$ cat config.mk
export PLATFORM = asap7
export DESIGN_NAME = uart_rx_sampler
export DESIGN_NICKNAME = d
export VERILOG_FILES = /design/src/rtl/uart_rx_sampler.sv
export SDC_FILE = /design/constraint.sdc
export NUM_CORES = 1
export LEC_CHECK = 0
export ABC_AREA = 1
export BUFFER_PORTS_ARGS = -buffer_cell BUFx2_ASAP7_75t_R
export CAP_MARGIN = 20
export CORE_AREA = 2.5 2.5 11.8 12
export CORNER = WC
export DETAILED_ROUTE_END_ITERATION = 8
export DIE_AREA = 0 0 14.3 14.5
export GPL_ROUTABILITY_DRIVEN = 0
export PLACE_DENSITY_LB_ADDON = 0.15
export SYNTH_ARGS = -nofsm -noshare
export SYNTH_HDL_FRONTEND = slang
export SYNTH_SLANG_ARGS = --single-unit
$ cat constraint.sdc
# times in ps, capacitances in fF
create_clock -name i_clk -period 530 [get_ports i_clk]
set_input_delay 79.5 -clock i_clk [delete_from_list [all_inputs] [get_ports i_clk]]
set_output_delay 79.5 -clock i_clk [all_outputs]
set_load 5 [all_outputs]
$ cat src/rtl/uart_rx_sampler.sv
// 8N1 UART receiver with 16x oversampling: start bit checked at mid-bit, data at mid-bit.
// Byte appears one cycle after the stop-bit sample; no backpressure, o_rx_done is a single-cycle strobe.
module uart_rx_sampler #(
  parameter int NB_DATA    = 8,
  parameter int N_SB_TICK  = 16,
  parameter int N_TICK_BIT = 16
) (
  input  logic               i_clk,
  input  logic               i_reset,
  input  logic               i_rx,
  input  logic               i_tick,
  output logic [NB_DATA-1:0] o_data,
  output logic               o_rx_done,
  output logic               o_frame_error
);

  localparam int BW = (NB_DATA > 1) ? $clog2(NB_DATA) : 1;
  localparam logic [3:0]    START_MID = 4'd7;
  localparam logic [3:0]    BIT_LAST  = 4'(N_TICK_BIT - 1);
  localparam logic [3:0]    STOP_LAST = 4'(N_SB_TICK - 1);
  localparam logic [BW-1:0] CNT_LAST  = BW'(NB_DATA - 1);

  typedef enum logic [1:0] {S_IDLE, S_START, S_DATA, S_STOP} state_t;

  state_t             state_q, state_d;
  logic               rx_meta_q, rx_s_q;
  logic [3:0]         tick_cnt_q, tick_cnt_d;
  logic [BW-1:0]      bit_cnt_q, bit_cnt_d;
  logic [NB_DATA-1:0] shift_q, shift_d;
  logic [NB_DATA-1:0] data_q, data_d;
  logic               done_q, done_d;
  logic               ferr_q, ferr_d;

  // Synchronizer resets to the idle line level so reset release never looks like a start bit.
  always_ff @(posedge i_clk or posedge i_reset) begin
    if (i_reset) begin
      rx_meta_q <= 1'b1;
      rx_s_q    <= 1'b1;
    end else begin
      rx_meta_q <= i_rx;
      rx_s_q    <= rx_meta_q;
    end
  end

  always_ff @(posedge i_clk or posedge i_reset) begin
    if (i_reset) begin
      state_q    <= S_IDLE;
      tick_cnt_q <= '0;
      bit_cnt_q  <= '0;
      shift_q    <= '0;
      data_q     <= '0;
      done_q     <= 1'b0;
      ferr_q     <= 1'b0;
    end else begin
      state_q    <= state_d;
      tick_cnt_q <= tick_cnt_d;
      bit_cnt_q  <= bit_cnt_d;
      shift_q    <= shift_d;
      data_q     <= data_d;
      done_q     <= done_d;
      ferr_q     <= ferr_d;
    end
  end

  always_comb begin
    state_d    = state_q;
    tick_cnt_d = tick_cnt_q;
    bit_cnt_d  = bit_cnt_q;
    shift_d    = shift_q;
    data_d     = data_q;
    done_d     = 1'b0;
    ferr_d     = 1'b0;
    case (state_q)
      S_IDLE: begin
        // Start detection ignores i_tick; a coincident tick is deliberately not counted.
        if (!rx_s_q) begin
          state_d    = S_START;
          tick_cnt_d = '0;
        end
      end
      S_START: begin
        if (i_tick) begin
          if (tick_cnt_q == START_MID) begin
            if (!rx_s_q) begin
              state_d    = S_DATA;
              tick_cnt_d = '0;
              bit_cnt_d  = '0;
            end else begin
              state_d = S_IDLE;
            end
          end else begin
            tick_cnt_d = tick_cnt_q + 4'd1;
          end
        end
      end
      S_DATA: begin
        if (i_tick) begin
          if (tick_cnt_q == BIT_LAST) begin
            shift_d    = {rx_s_q, shift_q[NB_DATA-1:1]};
            tick_cnt_d = '0;
            if (bit_cnt_q == CNT_LAST) state_d = S_STOP;
            else                       bit_cnt_d = bit_cnt_q + BW'(1);
          end else begin
            tick_cnt_d = tick_cnt_q + 4'd1;
          end
        end
      end
      S_STOP: begin
        if (i_tick) begin
          if (tick_cnt_q == STOP_LAST) begin
            state_d = S_IDLE;
            if (rx_s_q) begin
              data_d = shift_q;
              done_d = 1'b1;
            end else begin
              ferr_d = 1'b1;
            end
          end else begin
            tick_cnt_d = tick_cnt_q + 4'd1;
          end
        end
      end
      default: state_d = S_IDLE;
    endcase
  end

  assign o_data        = data_q;
  assign o_rx_done     = done_q;
  assign o_frame_error = ferr_q;

endmodule
**Word-level counts from Yosys, hierarchy flattened**

Index checks and enable logic that the tools add are counted.

- Register bits after elaboration: 29
- Input port bits: 4
- Word-level logic and storage cells: 68

- $add $sub $neg: 2
- Equality and inequality tests: 17
- Muxes and demuxes: 33
- Reduce and logical (&&, ||, !) cells: 7

Operators by type and width:

| cell | count |
|---|---|
| 4-bit 2-to-1 mux | 7 |
| 2-bit != test, second input constant | 11 |
| 2-bit 2-to-1 mux | 9 |
| 3-bit 2-to-1 mux | 6 |
| 4-bit one-hot mux with 4 select lines | 1 |
| 1-bit 2-to-1 mux | 8 |
| 2-bit one-hot mux with 4 select lines | 1 |
| 4-bit AND reduction | 2 |
| 8-bit AND reduction | 1 |
| 7-bit AND reduction | 1 |
| 3-bit one-hot mux with 2 select lines | 1 |
| 4-bit by 1-bit adder with 4-bit output, second input constant | 1 |
| 2-bit equality test, second input constant | 2 |
| 4-bit by 3-bit equality test with 1-bit output, second input constant | 1 |
| 4-bit equality test, second input constant | 1 |
| 3-bit by 1-bit adder with 3-bit output, second input constant | 1 |
| 3-bit equality test, second input constant | 1 |
| 3-bit AND reduction | 1 |
| 2-bit by 1-bit equality test with 1-bit output, second input constant | 1 |
| 2-bit zero test | 1 |
| 2-bit nonzero test | 1 |

**Logic depth before layout (Yosys ltp)**

Gate-level depths: netlist of the first run.

- Depth in word-level cells: 5
- Mapped depth: 9
- Gate-level depth less buffers: 7

**Worst setup path before layout of the first run**

OpenSTA, ideal clock, no wires.

- Path type: flip-flop to flip-flop
- From: register state_q[1]
- To: register data_q[2], in the netlist o_data[2]
- Setup time: 39.5 ps
- Arrival time: 334.4 ps
- Path slack: 156.1 ps
- Cell stages (with the launch flop): 7
- Clock period less this slack: 373.9 ps
- Cell sequence: DFFASRHQNx1 -> BUFx6f -> OR3x1 -> BUFx6f -> OR3x1 -> BUFx6f -> OAI21x1

- Longest elaborated chain between the ends: 2

RTL lines:

| what | line | source |
|---|---|---|
| from (decl) | 25 | `state_t state_q, state_d;` |
| from (signal assigned) | 55 | `state_q <= state_d;` |
| 2-bit equality test | 73 | `case (state_q)` |
| 4-bit AND reduction (no line) | - |  |
| to (signal assigned) | 59 | `data_q <= data_d;` |
| to (decl) | 30 | `logic [NB_DATA-1:0] data_q, data_d;` |

No other way between the ends.
A chain may end at the register's enable or synchronous reset.

**Final worst setup path of the first run**

- From: register tick_cnt_q[0]
- To: register shift_q[2]

- Longest elaborated chain between the ends: 2

RTL lines:

| what | line | source |
|---|---|---|
| from (decl) | 27 | `logic [3:0] tick_cnt_q, tick_cnt_d;` |
| from (signal assigned) | 56 | `tick_cnt_q <= tick_cnt_d;` |
| 4-bit equality test | 98 | `if (tick_cnt_q == BIT_LAST) begin` |
| 3-bit AND reduction (no line) | - |  |
| to (signal assigned) | 58 | `shift_q <= shift_d;` |
| to (decl) | 29 | `logic [NB_DATA-1:0] shift_q, shift_d;` |

No other way between the ends.

==> reports/qor.yml, run 1 <==
fp.dieH_um: 14.5
synth_area_leaders: "DFFASRHQNx1, OAI21x1, NAND2x1"
start_util_pct: 29.7
dp.cells: 280
fin_util_pct: 34.4
first_pass_iters: 2
die_area_um2: 207
r2r_slack_ps: 103
fin_crit_sh_pct: 80.5
area.growth.synth_to_final_pct: 16.1
wl_per_cell_um: 1.44
slew_viol_final: 0
async_flop_share_pct: 100
worst-r2r-cell-count: 6
grt_max_degree: 30
end_kind: "flop"
placed_cell_area_um2: 28.5
insertedDiodeCount: 0
clock.fmax_mhz: 2340
synthCells: 173
cpPeakStageDelay_ps: 125
cts_setup_buffers: 0
cts_tree: "done"
drv_cap: 0
power_leakage_nw: 230
drc_errors: 0
grt_pass1_vias: 1457
yosysSeqAreaShare_pct: 43.7
synth_area_um2: 25.2
status: "finished, final reports clean"
rsz0062_at_grt: "false"
p_per_area_mw_per_mm2: 6000
worst_pin_slew_ps: 204
fin_cells: 288
r2r_start: "tick_cnt_q[0]"
crit_type: "flop to flop"
chipWidth_um: 14.3
ys_seq_elements: 29
grtUsageTotal_pct: 2.63
cts-root-buf: "BUFx2"
irDropWorstVdd_mv: 1.39
drt_iter0_drc: 18
setup_viol: 0
drive_gt1_share_pct: 17.7
path_cells: "NOR2x2 -> NAND2x2 -> OR3x1 -> BUFx2 -> NOR2x1 -> AOI21x1"
dp_hpwl_um: 321
min_to: "rx_meta_q"
ys_types: 23
cts_resized: 0
relSlewSlack_pct: 36.2
critPathMaxFanout: 15
viasPerCell: 5.26
cp.required_ps: 572
setup_tns_ps: 0
critPathLaunchType: "flop"
min_from: "i_rx"
syn_area_per_cell_um2: 0.145
final_net_count: 224
hold_violations: 0
netlist.area_leader.share_pct: 43.7
totalWireLength_um: 415
hold_class: "input pin to flop"
clk_path_buf_depth: 2
total_power_mw: 0.175
port_buffers: 13
ioPinCount: 14
ctsHtreeMaxLevel: 2
fin_area_um2: 29.2
slowest_stage: "DFFASRHQNx1"
globalRouteOverflowTotal: 0
fin_skew_ps: 5.43
core_area_um2: 84.8
num_rows: 34
path_clk_slew_ps: 41
cts_sinks: 29
synth_flop_cell: "DFFASRHQNx1"
clk_latency_ps: 73
ant_nets: 0
cts_inserted_buffers: 5
worstPathArrival_ps: 469
grt_pass1_wl_um: 699
yosys.area.top_type: "DFFASRHQNx1"
r2r-end: "shift_q[2]"
ys_warn_count: 1
vias: 1514
period_minus_slack_ps: 427
hold_path_depth: 2
-- flip-flops by register name (all words and copies together) (netlist names) --
name,flops
o_frame_error,1
shift_q,8
state_q,2
rx_s_q,1
tick_cnt_q,4
o_data,8
rx_meta_q,1
bit_cnt_q,3
o_rx_done,1
-- placed cells by master, fill, tap and decap left out, drive strengths merged, types with 4 or more instances in the layout --
master / n
OAI21: 34
AOI21: 12
INV: 33
DFFASRHQN: 29
BUF: 25
OR3: 4
NAND3: 6
NAND2: 21
TIEHI: 29
NOR2: 15
-- report_power, final --
part | total (mW) | internal [mW] | switching (mW)
sequential | 0.0600 | 0.0500 | 0.00999
combinational | 0.0844 | 0.0278 | 0.0565
clock | 0.0307 | 0.0139 | 0.0168
-- synth_stat cells, types with 2 or more instances --
| cell type | instances |
|---|---|
| NOR3x1 | 2 |
| AND3x1 | 2 |
| DFFASRHQNx1 | 29 |
| AOI21x1 | 12 |
| INVx1 | 30 |
| AND2x2 | 2 |
| NAND3x1 | 6 |
| OR3x1 | 4 |
| NOR2x2 | 2 |
| NOR2x1 | 13 |
| BUFx12f | 2 |
| AO21x1 | 2 |
| NAND2x1 | 18 |
| NAND2x2 | 3 |
| OA21x2 | 2 |
| OAI21x1 | 34 |
| BUFx6f | 4 |
-- logic make-up (layout without fill, tap and decap cells) --
| logic type | Yosys count | after routing | share of synthesized area, % |
|---|---|---|---|
| buffers and inverters | 39 | 58 | 10.8 |
| DFF | 29 | 29 | 43.7 |
| and+or+nand+nor | 54 | 54 | 22.5 |
| AOI/OAI and AO/OA | 50 | 50 | 22.8 |
| other | 1 | 29 | 0.174 |
-- critical path: cells and delay by family, from the launching register on --
kind | cells | cell delay (ps)
AND/OR/NAND/NOR | 4 | 165
buffers and inverters | 1 | 78
AO/OA/AOI/OAI | 1 | 24
flip-flops | 1 | 125
-- cell type report --
type	count	area, µm²
fill	443	55.6
inverter	33	1.62
clock buffer	7	0.612
tap	68	1.98
tie	29	1.27
sequential	29	11.0
multi-input combinational	104	11.4
timing repair buffer	18	1.31
-- per-stage QoR --
step                hold WS (ps)  setup slack [ps]
floorplan                   60.6               156
global placement            67.6               114
detailed placement          67.8               109
CTS                         24.5               103
global route                16.8              77.7
finish                      27.1               103
-- per-layer routing --
layer / wire length, µm / GRT usage [%] / part of all wire [%]
M2: 178 / 5.58 / 43
M3: 206 / 5.18 / 50
M4: 20 / 1.10 / 4.8
M5: 10 / 0.946 / 2.4
M6: 0 / 0 / 0
M7: 0 / 0 / 0
-- repair_timing --
item / CTS / global route
setup endpoints to repair: 0 / 0
hold endpoints to repair: 1 / 0
hold buffers: 1 / 0
-- how the worst max path moves through the flow --
stage / startpoint / endpoint / slack [ps] / depth (start not counted)
6_report: tick_cnt_q[0] / shift_q[2] / 103 / 6
5_1_grt: tick_cnt_q[0] / shift_q[0] / 78 / 6
4_1_cts: tick_cnt_q[0] / shift_q[0] / 103 / 6
3_5_place_dp: tick_cnt_q[0] / shift_q[0] / 109 / 6
3_3_place_gp: tick_cnt_q[0] / shift_q[2] / 114 / 6
2_1_floorplan: state_q[1] / o_data[2] / 156 / 6
Note: power is estimated with default switching activity, not from simulation.
==> inputs of run 2 (changes only) <==
==> constraint.sdc (replaced) <==
# times in ps, capacitances in fF
create_clock -name i_clk -period 395 [get_ports i_clk]
set_input_delay 59.25 -clock i_clk [delete_from_list [all_inputs] [get_ports i_clk]]
set_output_delay 59.25 -clock i_clk [all_outputs]
set_load 5 [all_outputs]
==> run 2 against run 1 <==
Net effect:
- largest power group unchanged
- critical path depth is 2 higher
- sequential share of layout area fell by 1.2 points
- non-clock buffer count increased by 6
==> reports/qor.yml, run 2 (same netlist as run 1, synthesis figures left out) <==
status: "finished, final reports clean"
insertedDiodeCount: 0  # unchanged
fin_crit_sh_pct: 96.8  # +16 points
slowest_stage: "DFFASRHQNx1"
ioPinCount: 14  # unchanged
fin_skew_ps: 8.28  # +2.86 ps
drive_gt1_share_pct: 20.7  # +3.0 points
chipWidth_um: 14.3  # unchanged
clock.fmax_mhz: 2620  # +12%
worstPathArrival_ps: 426  # -43 ps
intPower_mw: 0.138  # +51%
num_rows: 34  # unchanged
viasPerCell: 5.23  # -0.44%
setup_viol: 0  # unchanged
ctsHtreeMaxLevel: 2  # unchanged
comb_power_share_pct: 49.3  # +1.1 points
end_kind: "flop"
slew_viol_final: 0  # unchanged
fin_util_pct: 35.5  # +1.1 points
fp.dieH_um: 14.5  # unchanged
cp_top_family: "buffers and inverters"
drt_iter0_drc: 6  # -12
cts_tree: "done"
final_cell_mix: "OAI21x1, INVx1, DFFASRHQNx1, TIEHIx1, BUFx2"
relSlewSlack_pct: 51.6  # +15 points
wl_m3_um: 203  # -1.5%
rsz0062_at_grt: "false"
cts-root-buf: "BUFx2"
critPathMaxFanout: 15  # unchanged
ant_nets: 0  # unchanged
crit_buf_inv: 4  # +3
fin_area_um2: 30.1  # +3.2%
final_net_count: 230  # +2.7%
fin_hold_ws_ps: 11.2  # -15.8 ps
port_buffers: 13  # unchanged
path_clk_slew_ps: 50  # +9 ps
clk_path_buf_depth: 2  # unchanged
grt_pass1_vias: 1454  # -0.21%
total_power_mw: 0.255  # +46%
grt_pass1_wl_um: 726  # +3.9%
vias: 1544  # +2.0%
wl_m4_um: 19  # -5.0%
cts_inserted_buffers: 5  # unchanged
setup_tns_ps: 0  # unchanged
irDropWorstVdd_mv: 2.40  # +72%
drc_errors: 0  # unchanged
area.growth.synth_to_final_pct: 19.8
r2r_slack_ps: 13  # -90 ps
drv_cap: 0  # unchanged
switching_share_pct: 45.7  # -1.9 points
crit_type: "flop to flop"
first_pass_iters: 2  # unchanged
use_m2_pct: 6.21  # +0.63 points
die_area_um2: 207  # unchanged
placed_cell_area_um2: 29.0  # +1.8%
totalWireLength_um: 429  # +3.4%
r2r_start: "state_q[0]"
m3_usage_pct: 5.18  # unchanged
clockPowerShare_pct: 20.9  # +3.4 points
dp_hpwl_um: 336  # +4.7%
wl_m2_um: 196  # +10%
start_util_pct: 29.7  # unchanged
critPathLaunchType: "flop"
use_m4_pct: 0.991  # -0.11 points
p_per_area_mw_per_mm2: 8470  # +41%
hold_class: "input pin to async pin"
worst_pin_slew_ps: 155  # -49.2 ps
period_minus_slack_ps: 382  # -44.6 ps
switchingPower_mw: 0.116  # +40%
busiest_layer: "M2"
clk_latency_ps: 75  # +2 ps
power_leakage_nw: 248  # +7.8%
path_cells: "BUFx6f -> INVx8 -> NOR2x2 -> INVx4 -> OR3x1 -> BUFx4f -> NOR2x1 -> AOI21x1"
globalRouteOverflowTotal: 0  # unchanged
cp.required_ps: 438  # -133 ps
hold_violations: 0  # unchanged
grt_max_degree: 23  # -23%
power_frac_seq_pct: 29.8  # -4.5 points
r2r-end: "shift_q[2]"
core_area_um2: 84.8  # unchanged
grtUsageTotal_pct: 2.69  # +0.056 points
worst-r2r-cell-count: 8  # +2
cpPeakStageDelay_ps: 107  # -18 ps
final_common_cell: "OAI21x1"
cts_sinks: 29  # unchanged
wl_per_cell_um: 1.45  # +0.92%
==> run 2: metal layers <==
metal | up-vias | share of wire, %
M1 | 624 | -
M2 | 870 | 46
M3 | 41 | 47
M4 | 9 | 4.4
M5 | 0 | 2.1
M6 | 0 | 0
M7 | - | 0
==> run 2: how the worst max path moves through the flow <==
stage          cells past startpoint  slack [ps]          to        from
6_report                           8          13  shift_q[2]  state_q[0]
5_1_grt                            8           3  shift_q[2]  state_q[0]
4_1_cts                            8           3  shift_q[2]  state_q[0]
3_5_place_dp                       8          12  shift_q[2]  state_q[0]
3_3_place_gp                       8          10  shift_q[2]  state_q[0]
2_1_floorplan                      6          21   o_data[2]  state_q[1]
==> run 2: area by class of cell <==
cell class	instances	area [µm²]
Tap cell	68	1.98
Clock buffer	7	0.773
Tie cell	29	1.27
Clock inverter	1	0.0875
Fill cell	414	54.6
Timing Repair Buffer	24	1.94
Multi-Input combinational cell	104	11.5
Sequential cell	29	11.0
Inverter	33	1.62
==> run 2: power by group through the flow <==
| stage | combinational [mW] | sequential, mW | clock, mW |
|---|---|---|---|
| final | 0.126 | 0.0760 | 0.0533 |
| after global placement | 0.127 | 0.0779 | 0 |
| after floorplan | 0.111 | 0.0789 | 0 |
| after CTS | 0.127 | 0.0762 | 0.0550 |
| after detailed placement | 0.126 | 0.0778 | 0 |
| after global routing | 0.134 | 0.0768 | 0.0581 |
==> run 2: per-stage QoR <==
step / setup WS (ps) / cells
after floorplan: 21.1 / 201
after global placement: 9.92 / 285
after detailed placement: 12.0 / 285
after CTS: 2.64 / 294
after global routing: 2.59 / 295
final: 12.8 / 295
==> run 2: worst register-to-register path: cells and delay by family, from the launching register on <==
| family | cells | stage delay (ps) |
|---|---|---|
| buffers and inverters | 4 | 134 |
| flip-flops | 1 | 107 |
| AND/OR/NAND/NOR | 3 | 88 |
| AO/OA/AOI/OAI | 1 | 22 |
==> run 2: timing repair <==
action                                  CTS  global route
setup buffers                             0             0
endpoints found under the hold margin     1             1
hold buffers                              1             1
gates resized for setup                   0             2
endpoints found under the setup margin    0            12
